The PDK used here is IHP SG13G2 with a modified .lib file: the timing, capacitance and power values were changed, while the .lef, .gds and wire RC files are unchanged. All results below are for the modified .lib, and differ from what the original PDK gives.

<file path="config.mk">
export PLATFORM = ihp-sg13g2
export DESIGN_NAME = regfile_sb_flat
export DESIGN_NICKNAME = d
export VERILOG_FILES = /design/src/rtl/regfile_sb_if.sv /design/src/rtl/regfile_sb.sv /design/src/flat_wrapper.sv
export SDC_FILE = /design/constraint.sdc
export NUM_CORES = 1
export LEC_CHECK = 0
export BUFFER_PORTS_ARGS = -buffer_cell sg13g2_buf_2
export CAP_MARGIN = 5
export CORE_ASPECT_RATIO = 1.25
export CORE_MARGIN = 20
export CORE_UTILIZATION = 56
export DETAILED_ROUTE_END_ITERATION = 10
export GPL_TIMING_DRIVEN = 0
export LIB_FILES = /design/modified/sg13g2_stdcell_typ_1p20V_25C.lib
export PLACE_DENSITY = 0.83
export SLEW_MARGIN = 15
export SYNTH_ARGS = -nofsm -noshare
export SYNTH_HDL_FRONTEND = slang
export SYNTH_SLANG_ARGS = --single-unit
</file>
<file path="constraint.sdc">
create_clock -name CLK -period 2.4 [get_ports CLK]
set_input_delay 0.36 -clock CLK [delete_from_list [all_inputs] [get_ports CLK]]
set_output_delay 0.36 -clock CLK [all_outputs]
set_load 0.01 [all_outputs]
</file>
<file path="src/rtl/regfile_sb_if.sv">
// Register-file port bundle: two read ports with scoreboard status, one write port, and one scoreboard issue port.
// slave = register file side, master = pipeline (decode/writeback) side.
interface regfile_sb_if #(
  parameter int XLEN   = 32,
  parameter int ADDR_W = 5
);
  logic              READY;
  logic [ADDR_W-1:0] A1;
  logic [ADDR_W-1:0] A2;
  logic [XLEN-1:0]   RD1;
  logic [XLEN-1:0]   RD2;
  logic              BUSY1;
  logic              BUSY2;
  logic              WE3;
  logic [ADDR_W-1:0] A3;
  logic [XLEN-1:0]   WD3;
  logic              SB_SET;
  logic [ADDR_W-1:0] ASB;

  modport slave (
    output READY, RD1, RD2, BUSY1, BUSY2,
    input  A1, A2, WE3, A3, WD3, SB_SET, ASB
  );

  modport master (
    input  READY, RD1, RD2, BUSY1, BUSY2,
    output A1, A2, WE3, A3, WD3, SB_SET, ASB
  );
endinterface

</file>
<file path="src/rtl/regfile_sb.sv">
// Two-read/one-write register file with a pending-write scoreboard and a post-reset clearing sweep.
// Define REGFILE_BYPASS_EN to forward the write port to the read ports in the same cycle.
module regfile_sb #(
  parameter int XLEN     = 32,
  parameter int ADDR_W   = 5,
  parameter int ZERO_REG = 1
) (
  input  logic          CLK,
  input  logic          RST,
  regfile_sb_if.slave   bus,
  output logic          dbg_state
);
  localparam int NREGS = 1 << ADDR_W;

  typedef enum logic {INIT = 1'b0, RUN = 1'b1} state_t;

  state_t            state, state_nx;
  logic [ADDR_W:0]   cnt;
  logic [XLEN-1:0]   mem [NREGS];
  logic [NREGS-1:0]  pend;
  logic              we_eff, set_eff;
  logic [ADDR_W-1:0] a3;
  logic [XLEN-1:0]   wd3;

  assign a3      = bus.A3;
  assign wd3     = bus.WD3;
  assign we_eff  = (state == RUN) && bus.WE3 && !((ZERO_REG != 0) && (bus.A3 == '0));
  assign set_eff = (state == RUN) && bus.SB_SET && !((ZERO_REG != 0) && (bus.ASB == '0));

  always_ff @(posedge CLK or negedge RST) begin
    if (!RST) state <= INIT;
    else      state <= state_nx;
  end

  always_comb begin
    state_nx = state;
    case (state)
      INIT:    if (cnt[ADDR_W-1:0] == {ADDR_W{1'b1}}) state_nx = RUN;
      RUN:     state_nx = RUN;
      default: state_nx = INIT;
    endcase
  end

  always_comb begin
    bus.READY = (state == RUN);
    dbg_state = state;
  end

  always_ff @(posedge CLK or negedge RST) begin
    if (!RST)               cnt <= '0;
    else if (state == INIT) cnt <= cnt + {{ADDR_W{1'b0}}, 1'b1};
  end

  // Storage carries no reset; the sweep zeroes it before READY rises.
  always_ff @(posedge CLK) begin
    if (state == INIT) mem[cnt[ADDR_W-1:0]] <= '0;
    else if (we_eff)   mem[a3] <= wd3;
  end

  // Set is applied after clear so a same-address issue wins over the writeback.
  always_ff @(posedge CLK or negedge RST) begin
    if (!RST) begin
      pend <= '0;
    end else begin
      if (we_eff)  pend[a3]      <= 1'b0;
      if (set_eff) pend[bus.ASB] <= 1'b1;
    end
  end

  function automatic logic [XLEN:0] rd_port(input logic [ADDR_W-1:0] a);
    logic [XLEN:0] r;
    r = {pend[a], mem[a]};
    if (state != RUN) r = '0;
    else if ((ZERO_REG != 0) && (a == '0)) r = '0;
`ifdef REGFILE_BYPASS_EN
    else if (we_eff && (a3 == a)) r = {1'b0, wd3};
`else
    else r = {pend[a], mem[a]};
`endif
    return r;
  endfunction

  always_comb begin
    {bus.BUSY1, bus.RD1} = rd_port(bus.A1);
    {bus.BUSY2, bus.RD2} = rd_port(bus.A2);
  end
endmodule

</file>
<file path="src/flat_wrapper.sv">
// flat-port wrapper written by rule: the top's interface ports become plain ports
module regfile_sb_flat 
#(
  parameter int XLEN     = 32,
  parameter int ADDR_W   = 5,
  parameter int ZERO_REG = 1
)
  (CLK, RST, dbg_state, bus_READY, bus_RD1, bus_RD2, bus_BUSY1, bus_BUSY2, bus_A1, bus_A2, bus_WE3, bus_A3, bus_WD3, bus_SB_SET, bus_ASB);
  regfile_sb_if #(.XLEN(XLEN), .ADDR_W(ADDR_W)) bus_i ();
  input  logic CLK;
  input  logic RST;
  output logic dbg_state;
  output wire logic [$bits(bus_i.READY)-1:0] bus_READY;
  output wire logic [$bits(bus_i.RD1)-1:0] bus_RD1;
  output wire logic [$bits(bus_i.RD2)-1:0] bus_RD2;
  output wire logic [$bits(bus_i.BUSY1)-1:0] bus_BUSY1;
  output wire logic [$bits(bus_i.BUSY2)-1:0] bus_BUSY2;
  input wire logic [$bits(bus_i.A1)-1:0] bus_A1;
  input wire logic [$bits(bus_i.A2)-1:0] bus_A2;
  input wire logic [$bits(bus_i.WE3)-1:0] bus_WE3;
  input wire logic [$bits(bus_i.A3)-1:0] bus_A3;
  input wire logic [$bits(bus_i.WD3)-1:0] bus_WD3;
  input wire logic [$bits(bus_i.SB_SET)-1:0] bus_SB_SET;
  input wire logic [$bits(bus_i.ASB)-1:0] bus_ASB;
  assign bus_READY = bus_i.READY;
  assign bus_RD1 = bus_i.RD1;
  assign bus_RD2 = bus_i.RD2;
  assign bus_BUSY1 = bus_i.BUSY1;
  assign bus_BUSY2 = bus_i.BUSY2;
  assign bus_i.A1 = bus_A1;
  assign bus_i.A2 = bus_A2;
  assign bus_i.WE3 = bus_WE3;
  assign bus_i.A3 = bus_A3;
  assign bus_i.WD3 = bus_WD3;
  assign bus_i.SB_SET = bus_SB_SET;
  assign bus_i.ASB = bus_ASB;
  regfile_sb #(.XLEN(XLEN), .ADDR_W(ADDR_W), .ZERO_REG(ZERO_REG)) u_core (.CLK(CLK), .RST(RST), .bus(bus_i), .dbg_state(dbg_state));
endmodule
</file>
<file path="ihp-sg13g2_excerpts/config.mk">
# Some lines of ihp-sg13g2/config.mk
# The design's config.mk overrides what is set with ?=.
export DONT_USE_CELLS += \
sg13g2_lgcp_1 \
sg13g2_sighold \
sg13g2_slgcp_1 \
sg13g2_dfrbp_2
export MIN_ROUTING_LAYER    ?= Metal2
export MAX_ROUTING_LAYER    ?= Metal5
</file>
<file path="ihp-sg13g2_excerpts/tech.lef">
# Some lines of ihp-sg13g2/lef/sg13g2_tech.lef
LAYER Metal2
  TYPE ROUTING ;
  DIRECTION VERTICAL ;
  PITCH 0.48 ;
  WIDTH 0.20 ;
END Metal2
LAYER Metal3
  TYPE ROUTING ;
  DIRECTION HORIZONTAL ;
  PITCH 0.42 ;
  WIDTH 0.20 ;
END Metal3
LAYER Metal4
  TYPE ROUTING ;
  DIRECTION VERTICAL ;
  PITCH 0.48 ;
  WIDTH 0.20 ;
END Metal4
LAYER Metal5
  TYPE ROUTING ;
  DIRECTION HORIZONTAL ;
  PITCH 0.42 ;
  WIDTH 0.20 ;
END Metal5
# Some lines of ihp-sg13g2/lef/sg13g2_stdcell.lef
SITE CoreSite
  CLASS CORE ;
  SIZE 0.48 BY 3.78 ;
END CoreSite
</file>
<file path="ihp-sg13g2_excerpts/setRC.tcl">
# Some lines of ihp-sg13g2/setRC.tcl
# kohm/um and pF/um, for estimates until the routed wires are extracted.
set_layer_rc -layer Metal2 -resistance 2.53519E-03 -capacitance 1.69121E-04
set_layer_rc -layer Metal3 -resistance 1.54329E-03 -capacitance 1.82832E-04
set_layer_rc -layer Metal4 -resistance 6.31424E-04 -capacitance 1.66454E-04
set_layer_rc -layer Metal5 -resistance 6.84051E-04 -capacitance 8.57431E-05
set_wire_rc -signal -resistance 2.07259E-03 -capacitance 1.73072E-04
set_wire_rc -clock -resistance 2.48603E-03 -capacitance 1.44812E-04
</file>
<file path="ihp-sg13g2_excerpts/modified/cells.lib">
/* Modified .lib (not the original IHP SG13G2 values) */
/* An excerpt, not the whole library; the values are the modified ones that the flow read. Cells:
   for some kinds of gate, the type with the most instances after synthesis (run 1). Some cells of
   the worst setup path after layout (run 1) are included. Some of that path's arcs have their delay
   table, with only the index points near the path's slews and loads. Where several tables fit an
   arc's edges, the slowest sets its delay; tables that set no delay on this path are left out. The
   other tables are samples, cut to their first index points. Everything else is left out. */
/* /design/modified/sg13g2_stdcell_typ_1p20V_25C.lib (modified) */
library (sg13g2_stdcell_typ_1p20V_25C) {
  delay_model : table_lookup;
  capacitive_load_unit (1,pf);
  leakage_power_unit : "1pW";
  time_unit : "1ns";
  voltage_unit : "1V";
  input_threshold_pct_fall : 50;
  input_threshold_pct_rise : 50;
  nom_voltage : 1.2;
  output_threshold_pct_fall : 50;
  output_threshold_pct_rise : 50;
  slew_lower_threshold_pct_fall : 20;
  slew_lower_threshold_pct_rise : 20;
  slew_upper_threshold_pct_fall : 80;
  slew_upper_threshold_pct_rise : 80;
  power_lut_template (POWER_7x7ds1) {
    variable_1 : input_transition_time;
    variable_2 : total_output_net_capacitance;
  }
  lu_table_template (TIMING_DELAY_7x7ds1) {
    variable_1 : input_net_transition;
    variable_2 : total_output_net_capacitance;
  }
  power_lut_template (passive_POWER_7x1ds1) {
    variable_1 : input_transition_time;
  }
  cell (sg13g2_a221oi_1) {
    area : 14.5152;
    cell_leakage_power : 222.577;
    pin (Y) {
      direction : "output";
      function : "!((A1*A2)+(B1*B2)+C1)";
      max_capacitance : 0.3;
      timing () {
        related_pin : "B2";
        timing_sense : negative_unate;
        timing_type : combinational;
        when : "(A1 * !A2 * B1 * !C1)";
        cell_fall (TIMING_DELAY_7x7ds1) {
          index_1 ("0.0966, 0.174, 0.3294");
          index_2 ("0.001, 0.0234");
          values ( \
            "0.0680058, 0.154802", \
            "0.0853612, 0.182517", \
            "0.109968, 0.228423" \
          );
        }
      }
      internal_power () {
        related_pin : "C1";
        rise_power (POWER_7x7ds1) {
          index_1 ("0.0186, 0.0966");
          index_2 ("0.001, 0.0234");
          values ( \
            "0.00386995, 0.00419442", \
            "0.00372116, 0.00394626" \
          );
        }
      }
    }
    pin (A1) {
      direction : "input";
      capacitance : 0.00323354;
    }
    pin (A2) {
      direction : "input";
      capacitance : 0.00327269;
    }
    pin (B1) {
      direction : "input";
      capacitance : 0.00318774;
    }
    pin (B2) {
      direction : "input";
      capacitance : 0.00329244;
    }
    pin (C1) {
      direction : "input";
      capacitance : 0.00311293;
    }
  }
  cell (sg13g2_and2_1) {
    area : 9.072;
    cell_leakage_power : 137.61;
    pin (X) {
      direction : "output";
      function : "(A*B)";
      max_capacitance : 0.3;
      timing () {
        related_pin : "B";
        timing_sense : positive_unate;
        timing_type : combinational;
        cell_rise (TIMING_DELAY_7x7ds1) {
          index_1 ("0.0186, 0.0966");
          index_2 ("0.001, 0.0234");
          values ( \
            "0.0857459, 0.169045", \
            "0.123156, 0.207411" \
          );
        }
      }
    }
    pin (A) {
      direction : "input";
      capacitance : 0.00226288;
    }
    pin (B) {
      direction : "input";
      capacitance : 0.00225715;
    }
  }
  cell (sg13g2_buf_1) {
    area : 7.2576;
    pin (X) {
      direction : "output";
      function : "A";
      max_capacitance : 0.3;
      timing () {
        related_pin : "A";
        timing_sense : positive_unate;
        timing_type : combinational;
        cell_rise (TIMING_DELAY_7x7ds1) {
          index_1 ("0.0186, 0.0966");
          index_2 ("0.0648, 0.108");
          values ( \
            "0.198504, 0.301833", \
            "0.227633, 0.331121" \
          );
        }
      }
    }
    pin (A) {
      direction : "input";
      capacitance : 0.00219549;
    }
  }
  cell (sg13g2_buf_2) {
    area : 9.072;
    cell_leakage_power : 274.133;
    pin (X) {
      direction : "output";
      function : "A";
      max_capacitance : 0.6;
      timing () {
        related_pin : "A";
        timing_sense : positive_unate;
        timing_type : combinational;
        cell_fall (TIMING_DELAY_7x7ds1) {
          index_1 ("0.0186, 0.0966");
          index_2 ("0.001, 0.0468, 0.078");
          values ( \
            "0.052501, 0.105408, 0.135627", \
            "0.0837027, 0.137728, 0.16802" \
          );
        }
      }
    }
    pin (A) {
      direction : "input";
      capacitance : 0.00254068;
    }
  }
  cell (sg13g2_buf_4) {
    area : 14.5152;
    pin (X) {
      direction : "output";
      function : "A";
      max_capacitance : 1.2;
      timing () {
        related_pin : "A";
        timing_sense : positive_unate;
        timing_type : combinational;
        cell_rise (TIMING_DELAY_7x7ds1) {
          index_1 ("0.0186, 0.0966, 0.174, 0.3294, 0.6408");
          index_2 ("0.0936, 0.156, 0.2592");
          values ( \
            "0.125966, 0.163825, 0.225593", \
            "0.162844, 0.200506, 0.262407", \
            "0.190347, 0.227864, 0.289534", \
            "0.232756, 0.269324, 0.331026", \
            "0.295511, 0.332971, 0.394334" \
          );
        }
      }
    }
    pin (A) {
      direction : "input";
      capacitance : 0.00359109;
    }
  }
  cell (sg13g2_dfrbpq_1) {
    area : 48.9888;
    cell_leakage_power : 704.512;
    pin (Q) {
      direction : "output";
      function : "IQ";
      max_capacitance : 0.3;
      timing () {
        related_pin : "CLK";
        timing_sense : non_unate;
        timing_type : rising_edge;
        cell_rise (TIMING_DELAY_7x7ds1) {
          index_1 ("0.0186, 0.0966, 0.174");
          index_2 ("0.001, 0.0234");
          values ( \
            "0.162564, 0.230418", \
            "0.201638, 0.27009", \
            "0.228334, 0.29666" \
          );
        }
      }
    }
    pin (CLK) {
      direction : "input";
      capacitance : 0.00265889;
      internal_power () {
        rise_power (passive_POWER_7x1ds1) {
          index_1 ("0.0186, 0.0966");
          values ( \
            "0.0107154, 0.0103407" \
          );
        }
      }
    }
    pin (D) {
      direction : "input";
      capacitance : 0.00136284;
    }
    pin (RESET_B) {
      direction : "input";
      capacitance : 0.00488319;
    }
    ff (IQ,IQN) {
      clear : "RESET_B'";
      clocked_on : "CLK";
      next_state : "D";
    }
  }
  cell (sg13g2_inv_1) {
    area : 5.4432;
    cell_leakage_power : 92.6147;
    pin (Y) {
      direction : "output";
      function : "!(A)";
      max_capacitance : 0.3;
      timing () {
        related_pin : "A";
        timing_sense : negative_unate;
        timing_type : combinational;
        cell_rise (TIMING_DELAY_7x7ds1) {
          index_1 ("0.0186, 0.0966, 0.174");
          index_2 ("0.001, 0.0234, 0.039");
          values ( \
            "0.0131614, 0.054334, 0.0820077", \
            "0.0254934, 0.0815226, 0.110299", \
            "0.031654, 0.103059, 0.135192" \
          );
        }
      }
    }
    pin (A) {
      direction : "input";
      capacitance : 0.00240866;
    }
  }
  cell (sg13g2_mux2_1) {
    area : 18.144;
    cell_leakage_power : 307.924;
    pin (X) {
      direction : "output";
      function : "(!S*A0)+(S*A1)";
      max_capacitance : 0.3;
      timing () {
        related_pin : "A0";
        timing_sense : positive_unate;
        timing_type : combinational;
        cell_rise (TIMING_DELAY_7x7ds1) {
          index_1 ("0.0186, 0.0966, 0.174");
          index_2 ("0.001, 0.0234");
          values ( \
            "0.0629876, 0.119291", \
            "0.0913016, 0.14787", \
            "0.110569, 0.16785" \
          );
        }
      }
      internal_power () {
        related_pin : "S";
        rise_power (POWER_7x7ds1) {
          index_1 ("0.0186, 0.0966");
          index_2 ("0.001, 0.0234, 0.039");
          values ( \
            "0.00853216, 0.00888993, 0.00891578", \
            "0.0084463, 0.00878593, 0.00884082" \
          );
        }
      }
    }
    pin (A0) {
      direction : "input";
      capacitance : 0.0030308;
    }
    pin (A1) {
      direction : "input";
      capacitance : 0.00314422;
    }
    pin (S) {
      direction : "input";
      capacitance : 0.00550484;
    }
  }
  cell (sg13g2_nand2_1) {
    area : 7.2576;
    cell_leakage_power : 108.057;
    pin (Y) {
      direction : "output";
      function : "!(A*B)";
      max_capacitance : 0.3;
      timing () {
        related_pin : "A";
        timing_sense : negative_unate;
        timing_type : combinational;
        cell_rise (TIMING_DELAY_7x7ds1) {
          index_1 ("0.0186, 0.0966");
          index_2 ("0.001, 0.0234, 0.039");
          values ( \
            "0.0238539, 0.0912033, 0.136601", \
            "0.0458909, 0.135989, 0.183006" \
          );
        }
      }
    }
    pin (A) {
      direction : "input";
      capacitance : 0.00331882;
    }
    pin (B) {
      direction : "input";
      capacitance : 0.00342484;
    }
  }
  cell (sg13g2_nor2_1) {
    area : 7.2576;
    pin (Y) {
      direction : "output";
      function : "!(A+B)";
      max_capacitance : 0.3;
      timing () {
        related_pin : "B";
        timing_sense : negative_unate;
        timing_type : combinational;
        cell_rise (TIMING_DELAY_7x7ds1) {
          index_1 ("0.0186, 0.0966, 0.174");
          index_2 ("0.001, 0.0234, 0.039");
          values ( \
            "0.025165, 0.119198, 0.183164", \
            "0.041406, 0.144263, 0.208301", \
            "0.0501787, 0.167879, 0.23283" \
          );
        }
      }
    }
    pin (A) {
      direction : "input";
      capacitance : 0.00334475;
    }
    pin (B) {
      direction : "input";
      capacitance : 0.00321097;
    }
  }
  cell (sg13g2_nor2b_1) {
    area : 9.072;
    cell_leakage_power : 131.561;
    pin (Y) {
      direction : "output";
      function : "!(A+!B_N)";
      max_capacitance : 0.3;
    }
    pin (A) {
      direction : "input";
      capacitance : 0.00321583;
    }
    pin (B_N) {
      direction : "input";
      capacitance : 0.00249252;
    }
  }
  cell (sg13g2_o21ai_1) {
    area : 9.072;
    cell_leakage_power : 162.099;
    pin (Y) {
      direction : "output";
      function : "!((A1+A2)*B1)";
      max_capacitance : 0.3;
      timing () {
        related_pin : "A1";
        timing_sense : negative_unate;
        timing_type : combinational;
        cell_rise (TIMING_DELAY_7x7ds1) {
          index_1 ("0.0186, 0.0966");
          index_2 ("0.001, 0.0234");
          values ( \
            "0.0581521, 0.194555", \
            "0.082953, 0.222748" \
          );
        }
      }
    }
    pin (A1) {
      direction : "input";
      capacitance : 0.00256238;
    }
    pin (A2) {
      direction : "input";
      capacitance : 0.00253886;
    }
    pin (B1) {
      direction : "input";
      capacitance : 0.00243932;
    }
  }
  cell (sg13g2_or2_1) {
    area : 9.072;
    cell_leakage_power : 171.194;
    pin (X) {
      direction : "output";
      function : "(A+B)";
      max_capacitance : 0.3;
      timing () {
        related_pin : "A";
        timing_sense : positive_unate;
        timing_type : combinational;
        cell_rise (TIMING_DELAY_7x7ds1) {
          index_1 ("0.0186, 0.0966, 0.174");
          index_2 ("0.001, 0.0234");
          values ( \
            "0.040584, 0.0880855", \
            "0.0673419, 0.11522", \
            "0.0845978, 0.133102" \
          );
        }
      }
    }
    pin (A) {
      direction : "input";
      capacitance : 0.00202437;
    }
    pin (B) {
      direction : "input";
      capacitance : 0.00188364;
    }
  }
  cell (sg13g2_tiehi) {
    area : 7.2576;
    cell_leakage_power : 92.3251;
    pin (L_HI) {
      direction : "output";
      function : "1";
    }
  }
  cell (sg13g2_xnor2_1) {
    area : 14.5152;
    cell_leakage_power : 186.976;
    pin (Y) {
      direction : "output";
      function : "!(A^B)";
      max_capacitance : 0.3;
      timing () {
        related_pin : "A";
        timing_sense : non_unate;
        timing_type : combinational;
        cell_rise (TIMING_DELAY_7x7ds1) {
          index_1 ("0.0186, 0.0966, 0.174");
          index_2 ("0.001, 0.0234, 0.039");
          values ( \
            "0.0620116, 0.212513, 0.315036", \
            "0.0934091, 0.249185, 0.352122", \
            "0.112914, 0.280858, 0.384685" \
          );
        }
      }
    }
    pin (A) {
      direction : "input";
      capacitance : 0.00483474;
    }
    pin (B) {
      direction : "input";
      capacitance : 0.00437595;
    }
  }
}
</file>
Results with the modified .lib:
# Use of the excerpt's cells after synthesis (run 1)
# synth_cells_by_type
cell	n	total_area_um2
mux2_1	1208	21918.0
dfrbpq_1	1061	51977.1
buf_2	255	2313.4
a221oi_1	163	2366.0
buf_1	161	1168.5
o21ai_1	141	1279.2
nor2b_1	135	1224.7
nand2_1	71	515.3
buf_4	64	929.0
and2_1	46	417.3
nor2_1	15	108.9
xnor2_1	4	58.1
or2_1	4	36.3
tiehi	1	7.3
inv_1	1	5.4
other types (21)	836	20841.6
all cells	4166	105165.8

# Slew, load and delay along the final worst setup path (run 1)
# Loads are pin plus wire capacitance. Wire resistance can move a delay away from a plain table lookup.
# layout_launch
path_type	input -> output
input_arrival_ns	0.3600
# layout_path_arcs
cell	arc	edge_in_out	input_wire_delay_ns	input_slew_ns	fanout	output_load_pF	cell_delay_ns
buf_2	A to X	fall to fall	0.0000	0.0001	3	0.0298	0.0777
buf_2	A to X	fall to fall	0.0010	0.0493	8	0.0379	0.1074
nor2_1	B to Y	fall to rise	0.0006	0.0607	1	0.0053	0.0528
buf_4	A to X	rise to rise	0.0000	0.0474	8	0.1005	0.1404
and2_1	B to X	rise to rise	0.0022	0.0960	1	0.0047	0.1367
buf_2	A to X	rise to rise	0.0000	0.0409	5	0.0370	0.1044
buf_1	A to X	rise to rise	0.0012	0.0728	3	0.0896	0.2760
buf_4	A to X	rise to rise	0.0008	0.3161	8	0.1766	0.2757
a221oi_1	B2 to Y	rise to fall	0.0039	0.1621	1	0.0129	0.1332
a221oi_1	A1 to Y	fall to rise	0.0002	0.1270	1	0.0193	0.2631
buf_2	A to X	rise to rise	0.0006	0.2526	1	0.0164	0.1380
# layout_path_end
t_arrival_ns	2.0765
required_time_ns	2.0400
slack_ns	-0.0365

Results with the modified .lib:
==> flow_metrics.env, run 1 <==
export IMPL_cts_tree="built"
export IMPL_synth_area_leaders="dfrbpq_1 (49%), mux2_1 (21%), mux4_1 (14%), a221oi_1 (2.2%), buf_2 (2.2%)"
export IMPL_die_w_um=427.6
export IMPL_ys_seq_elements=1061
export IMPL_switching_share_pct=18.30
export IMPL_cts_root_buf="buf_16"
export IMPL_clock_fmax_ghz=0.4104
export IMPL_power_w=0.04793
export IMPL_r2r_end="u_core.mem[1][0]"
export IMPL_wl_mm=408.1
export IMPL_die_h_um=524.5
export IMPL_initial_core_util_pct=56.56
export IMPL_multi_input_area_mm2=0.04691
export IMPL_ys_warn_count=1
export IMPL_layoutNonFillerInstCount=5902
export IMPL_cp_end_kind="output pin"
export IMPL_synthCells=4166
export IMPL_synth_area_mm2=0.1052
export IMPL_cp_buffers_inverters=7
export IMPL_period_needed_ns=2.437
export IMPL_status="finished, violations left"
export IMPL_grt_antenna_before_repair=0
export IMPL_clk_pin_slew_worst_paths_ns=0.02
export IMPL_power_internal_w=0.03915
export IMPL_yosysUniqueCellTypes=36
export IMPL_yosysTopAreaCell="dfrbpq_1"
export IMPL_synth_top_area_share_pct=49.42
export IMPL_drt_iter0_drc=7758
export IMPL_yosysMostFrequentCell="mux2_1"
export IMPL_required_ns=2.04
export IMPL_fin_crit_sh_pct=101.5
export IMPL_final_nets=5953
export IMPL_dp_cells=5713
export IMPL_combPwrFrac_pct=9.5
export IMPL_whs_path_depth=3
export IMPL_post_route_worst_setup_slack_ns=-0.03651
export IMPL_avgSynthCellArea_um2=25.24
export IMPL_first_pass_iters=8
export IMPL_rr_startpoint="u_core.bus.READY"
export IMPL_drv_slew=0
export IMPL_fin_worst_skew_ns=0.01319
export IMPL_boundaryPins=124
export IMPL_cp_common_cell="buf_2"
export IMPL_clockBufferDepth=4
export IMPL_cts_hold_buffers_added=0
export IMPL_ir_drop_mv=5.866
export IMPL_grt_pass1_wl_mm=519.7
export IMPL_r2r_cells=12
export IMPL_violations="max-fanout violations, negative setup slack"
export IMPL_drive_gt1_share_pct=15.76
export IMPL_grt_overflow_total=0
export IMPL_leakage_nw=7177
export IMPL_path_max_fanout=8
export IMPL_synth_flop_cell="dfrbpq_1"
export IMPL_drc=0
export IMPL_regArea_mm2=0.05198
export IMPL_tightest_slew_ns=0.7360
export IMPL_setup_tns_ns=-0.1882
export IMPL_ant_nets=0
export IMPL_fanout_violations=2
export IMPL_htreeDepth=5
export IMPL_crit_path_start_kind="input port"
export IMPL_grt_max_degree=17
export IMPL_slew_headroom_pct=70.65
export IMPL_die_area_mm2=0.2243
export IMPL_critical_path_class="input port to output pin"
export IMPL_hold_violations=0
export IMPL_io_buffers=104
export IMPL_worst_hold_path_type="input port to flip-flop"
export IMPL_p_seq_share_pct=51.5
export IMPL_n_tap_cell=0
export IMPL_cp_top_family="buffers and inverters"
export IMPL_globalplace_congestion=0.6048
export IMPL_crit_chain="buf_2, buf_2, nor2_1, buf_4, and2_1, buf_2, buf_1, buf_4, a221oi_1, a221oi_1, buf_2"
export IMPL_min_delay_start="bus_ASB[4]"
export IMPL_core_mm2=0.1860
export IMPL_synthTopCellsByCount="mux2_1 (1208), dfrbpq_1 (1061), mux4_1 (396)"
export IMPL_avgViaCountPerCell=8.397
export IMPL_maxCapViolCount=0
export IMPL_power_density_mw_per_mm2=375.1
export IMPL_critical_path_max_stage_delay_ns=0.28
export IMPL_rrSetupSlack_ns=0.17
export IMPL_clock_sinks=1061
export IMPL_num_vias=49561
export IMPL_dp_hpwl_mm=311.1
export IMPL_synth_seq_area_share_pct=49.42
export IMPL_cts_buffers=182
export IMPL_rows=127
export IMPL_cp_data_arrival_time_ns=2.08
export IMPL_area_delta_synth_final_pct=21.52
export IMPL_clock_latency_ns=0.36
export IMPL_p_sw_w=0.008773
export IMPL_fillers=7441
export IMPL_crit_slowest_cell="buf_1"
export IMPL_grtUsageTotal_pct=22.79
export IMPL_post_drt_wl_per_cell_um=69.15
export IMPL_hold_end="u_core.pend[27]"
export IMPL_finalSetupViolations=11
export IMPL_p_clk_share_pct=39.0
export IMPL_grt_pass1_vias=45001
kinds of logic after synthesis:
group,synth area share (%)
multiplexers,35.19
flip-flops,49.42
AO/OA/AOI/OAI,6.314
buffers and inverters,5.988
AND/OR/NAND/NOR,3.009
XOR/XNOR,0.06901
other,0.006901
worst max-delay path by stage:
| stage | cells after the start | start | endpoint |
|---|---|---|---|
| detailed placement | 11 | bus_A2[2] | bus_RD2[31] |
| finish | 11 | bus_A1[3] | bus_RD1[15] |
| CTS | 11 | bus_A2[1] | bus_RD2[31] |
| global placement | 7 | bus_A2[2] | bus_RD2[20] |
| floorplan | 6 | bus_A2[0] | bus_RD2[21] |
| global route | 11 | bus_A1[0] | bus_RD1[20] |
worst reg2reg max path, stage delays in order (launching register included):
cell and delay (ns):
dfrbpq_1 0.23, buf_8 0.09, nand2_1 0.05, buf_4 0.08, a21oi_1 0.06, buf_2 0.19, buf_2 0.21, buf_1 0.33
and2_1 0.27, buf_1 0.14, buf_2 0.12, buf_1 0.20, mux2_1 0.14
power by group through the flow:
stage / Combinational (W) / Sequential (W) / Clock [W]
final: 0.00457 / 0.0247 / 0.0187
after global routing: 0.00460 / 0.0247 / 0.0189
after CTS: 0.00428 / 0.0246 / 0.0183
after detailed placement: 0.00408 / 0.0248 / 0
after global placement: 0.00372 / 0.0248 / 0
after floorplan: 0.00251 / 0.0246 / 0
metal layers:
layer,vias to the layer above,global-route usage [%],wire length (µm)
Metal1,19601,-,-
Metal2,23538,46.48,148300
Metal3,5624,32.90,160900
Metal4,798,13.23,89010
Metal5,-,1.122,9919
timing repair:
item	4_1_cts	5_1_grt
setup buffers	1	1
resized for setup	486	86
endpoints found under the hold margin	0	0
setup endpoints to repair	66	55
pin swaps	18	13
flip-flops by register name (all words and copies together) (netlist names):
register and count:
u_core.bus.READY 1, u_core.pend 31, u_core.mem 1024, u_core.cnt 5
area by class of cell:
type                       instances  area share, %
sequential                      1061          40.67
multi-input combinational       2558          36.71
clock buffer                     188          6.655
tie                             1024          5.815
buffer                           543          5.463
timing repair buffer             526          4.682
inverter                           1       0.004259
antenna                            1       0.004259
layout by cell type (no fill, tap or decap), types with 141 or more instances in the layout:
cell type	Yosys	routed
buf_4	64	166
mux2_1	1208	1208
a221oi_1	163	163
tiehi	1	1024
buf_8	49	159
buf_16	16	206
buf_2	255	385
mux4_1	396	396
buf_1	161	341
o21ai_1	141	141
dfrbpq_1	1061	1061
metrics by stage:
step	instance area [µm²]	util [%]	worst slack, ns	hold slack [ns]
finish	127800	68.73	-0.03651	0.2529
global route	127800	68.72	-0.02170	0.1734
CTS	127300	68.46	-0.006840	0.1746
detailed placement	116600	62.70	-1.379	0.2661
global placement	113500	61.06	-0.3401	0.2642
floorplan	112600	-	0.7780	0.2557
Note: power is estimated with default switching activity, not from simulation.
==> run 2: changes to the inputs <==
--- a/config.mk
+++ b/config.mk
@@ -5,15 +5,16 @@
 export SDC_FILE = /design/constraint.sdc
 export NUM_CORES = 1
 export LEC_CHECK = 0
-export BUFFER_PORTS_ARGS = -buffer_cell sg13g2_buf_2
 export CAP_MARGIN = 5
 export CORE_ASPECT_RATIO = 1.25
 export CORE_MARGIN = 20
-export CORE_UTILIZATION = 56
+export CORE_UTILIZATION = 66
 export DETAILED_ROUTE_END_ITERATION = 10
+export DONT_BUFFER_PORTS = 1
 export GPL_TIMING_DRIVEN = 0
 export LIB_FILES = /design/modified/sg13g2_stdcell_typ_1p20V_25C.lib
-export PLACE_DENSITY = 0.83
+export PLACE_DENSITY = 0.94
+export SKIP_CTS_REPAIR_TIMING = 1
 export SLEW_MARGIN = 15
 export SYNTH_ARGS = -nofsm -noshare
 export SYNTH_HDL_FRONTEND = slang
Results with the modified .lib:
==> flow_metrics.env, run 2 (synthesis gave the netlist of run 1 again) <==
export IMPL_first_pass_iters=11
export IMPL_r2r_cells=11
export IMPL_drv_slew=0
export IMPL_boundaryPins=124
export IMPL_clock_sinks=1061
export IMPL_maxCapViolCount=0
export IMPL_top_register="u_core.mem"
export IMPL_grt_antenna_before_repair=0
export IMPL_grtUsageTotal_pct=27.97
export IMPL_final_cell_mix="mux2_1 (1208), dfrbpq_1 (1061), tiehi (1024)"
export IMPL_clock_latency_ns=0.37
export IMPL_clock_fmax_ghz=0.3767
export IMPL_required_ns=2.04
export IMPL_cts_tree="built"
export IMPL_globalplace_congestion=0.6584
export IMPL_avgViaCountPerCell=10.07
export IMPL_drt_iter0_drc=12917
export IMPL_r2r_end="u_core.mem[30][11]"
export IMPL_initial_core_util_pct=66.68
export IMPL_n_tap_cell=0
export IMPL_power_w=0.04850
export IMPL_grt_pass1_vias=48000
export IMPL_dpl_cell_area_mm2=0.1156
export IMPL_wl_mm=469.4
export IMPL_largest_reg_flops=1024
export IMPL_area_delta_synth_final_pct=19.50
export IMPL_final_common_cell="mux2_1"
export IMPL_dp_hpwl_mm=307.5
export IMPL_crit_path_start_kind="input port"
export IMPL_post_drt_wl_per_cell_um=81.05
export IMPL_final_nets=5843
export IMPL_clockBufferDepth=4
export IMPL_rrSetupSlack_ns=0.04
export IMPL_grt_pass1_wl_mm=555.7
export IMPL_finalSetupViolations=62
export IMPL_drc=13
export IMPL_die_area_mm2=0.1931
export IMPL_critical_path_class="input port to output pin"
export IMPL_cp_end_kind="output pin"
export IMPL_htreeDepth=5
export IMPL_io_buffers=0
export IMPL_rows=117
export IMPL_fin_crit_sh_pct=110.6
export IMPL_layoutNonFillerInstCount=5791
export IMPL_period_needed_ns=2.655
export IMPL_status="finished, violations left"
export IMPL_cts_root_buf="buf_16"
export IMPL_dp_cells=5603
export IMPL_power_density_mw_per_mm2=385.9
export IMPL_num_vias=58332
export IMPL_fanout_violations=1
export IMPL_clk_pin_slew_worst_paths_ns=0.02
export IMPL_post_route_worst_setup_slack_ns=-0.2549
export IMPL_hold_violations=0
export IMPL_die_w_um=397.0
export IMPL_grt_overflow_total=0
export IMPL_path_max_fanout=8
export IMPL_grt_max_degree=38
export IMPL_die_h_um=486.3
export IMPL_ant_nets=0
export IMPL_leakage_nw=4801
export IMPL_tightest_slew_ns=0.8349
export IMPL_ir_drop_mv=7.893
export IMPL_fillers=4420
export IMPL_worst_hold_path_type="input port to async pin"
export IMPL_num_antenna_cells=0
export IMPL_slew_headroom_pct=66.70
export IMPL_fin_worst_skew_ns=0.02566
export IMPL_top_regs="u_core.mem x1024, u_core.pend x31, u_core.cnt x5"
export IMPL_core_mm2=0.1577
export IMPL_cp_data_arrival_time_ns=2.29
export IMPL_crit_path_start="bus_A2[1]"
export IMPL_crit_end="bus_RD2[16]"
export IMPL_cts_buffers=182
export IMPL_drive_gt1_share_pct=13.73
export IMPL_fin_area_mm2=0.1257
export IMPL_rr_startpoint="u_core.bus.READY"
export IMPL_violations="design-rule violations, max-fanout violations, negative setup slack"
-- run 2: cell types whose count changed in the layout (fill, tap and decap cells not counted), sizes merged --
cell	previous run	this run
antennanp	1	0
buf	1257	1147
-- run 2: critical path, stage by stage --
cell,delay (ns)
buf_2,0.10
buf_4,0.14
buf_2,0.14
buf_2,0.26
buf_2,0.25
buf_4,0.20
mux4_1,0.14
a221oi_1,0.33
a221oi_1,0.27
-- run 2: metal layers --
layer	wire, µm	up-vias	GRT usage (%)
Metal2	152700	26759	56.25
Metal4	133800	2823	20.13
Metal5	25420	-	2.171
Metal3	157400	9382	37.16
Metal1	-	19368	-
-- run 2: cell type report --
type	count	area, µm²	share of cell area, %
repair buffers	414	4338	3.452
tie cells	1024	7432	5.914
multi-input cells	2558	46890	37.31
plain buffers	545	6523	5.190
inverters	1	5.443	0.004331
flip-flops and latches	1061	51980	41.36
clock buffers	188	8506	6.768
-- run 2: through the flow --
step | util, % | hold slack (ns) | TNS, ns | worst slack [ns]
after global placement | 71.39 | 0.2627 | -0.4593 | -0.1542
after detailed placement | 73.29 | 0.2674 | -55.34 | -1.277
after CTS | 78.68 | 0.06586 | -59.49 | -1.328
after floorplan | - | 0.2557 | 0 | 0.7780
final | 79.68 | 0.09817 | -7.856 | -0.2549
after global routing | 79.68 | 0.05127 | -1.410 | -0.1052
-- run 2: worst min path at each step --
stage / start / end / slack (ns) / cells after the start
detailed placement: u_core.mem[0][30] / u_core.mem[0][30] / 0.27 / 1
finish: RST / u_core.pend[19] / 0.1 / 0
global placement: u_core.mem[0][7] / u_core.mem[0][7] / 0.26 / 1
CTS: RST / u_core.pend[19] / 0.07 / 0
global route: RST / u_core.pend[15] / 0.05 / 0
floorplan: u_core.mem[0][0] / u_core.mem[0][0] / 0.26 / 1
-- run 2: report_power, final --
part	total (W)	switching (W)	internal (W)
Sequential	0.0248	0.000572	0.0242
Clock	0.0190	0.00613	0.0129
Combinational	0.00470	0.00280	0.00189
Total	0.0485	0.00950	0.0390
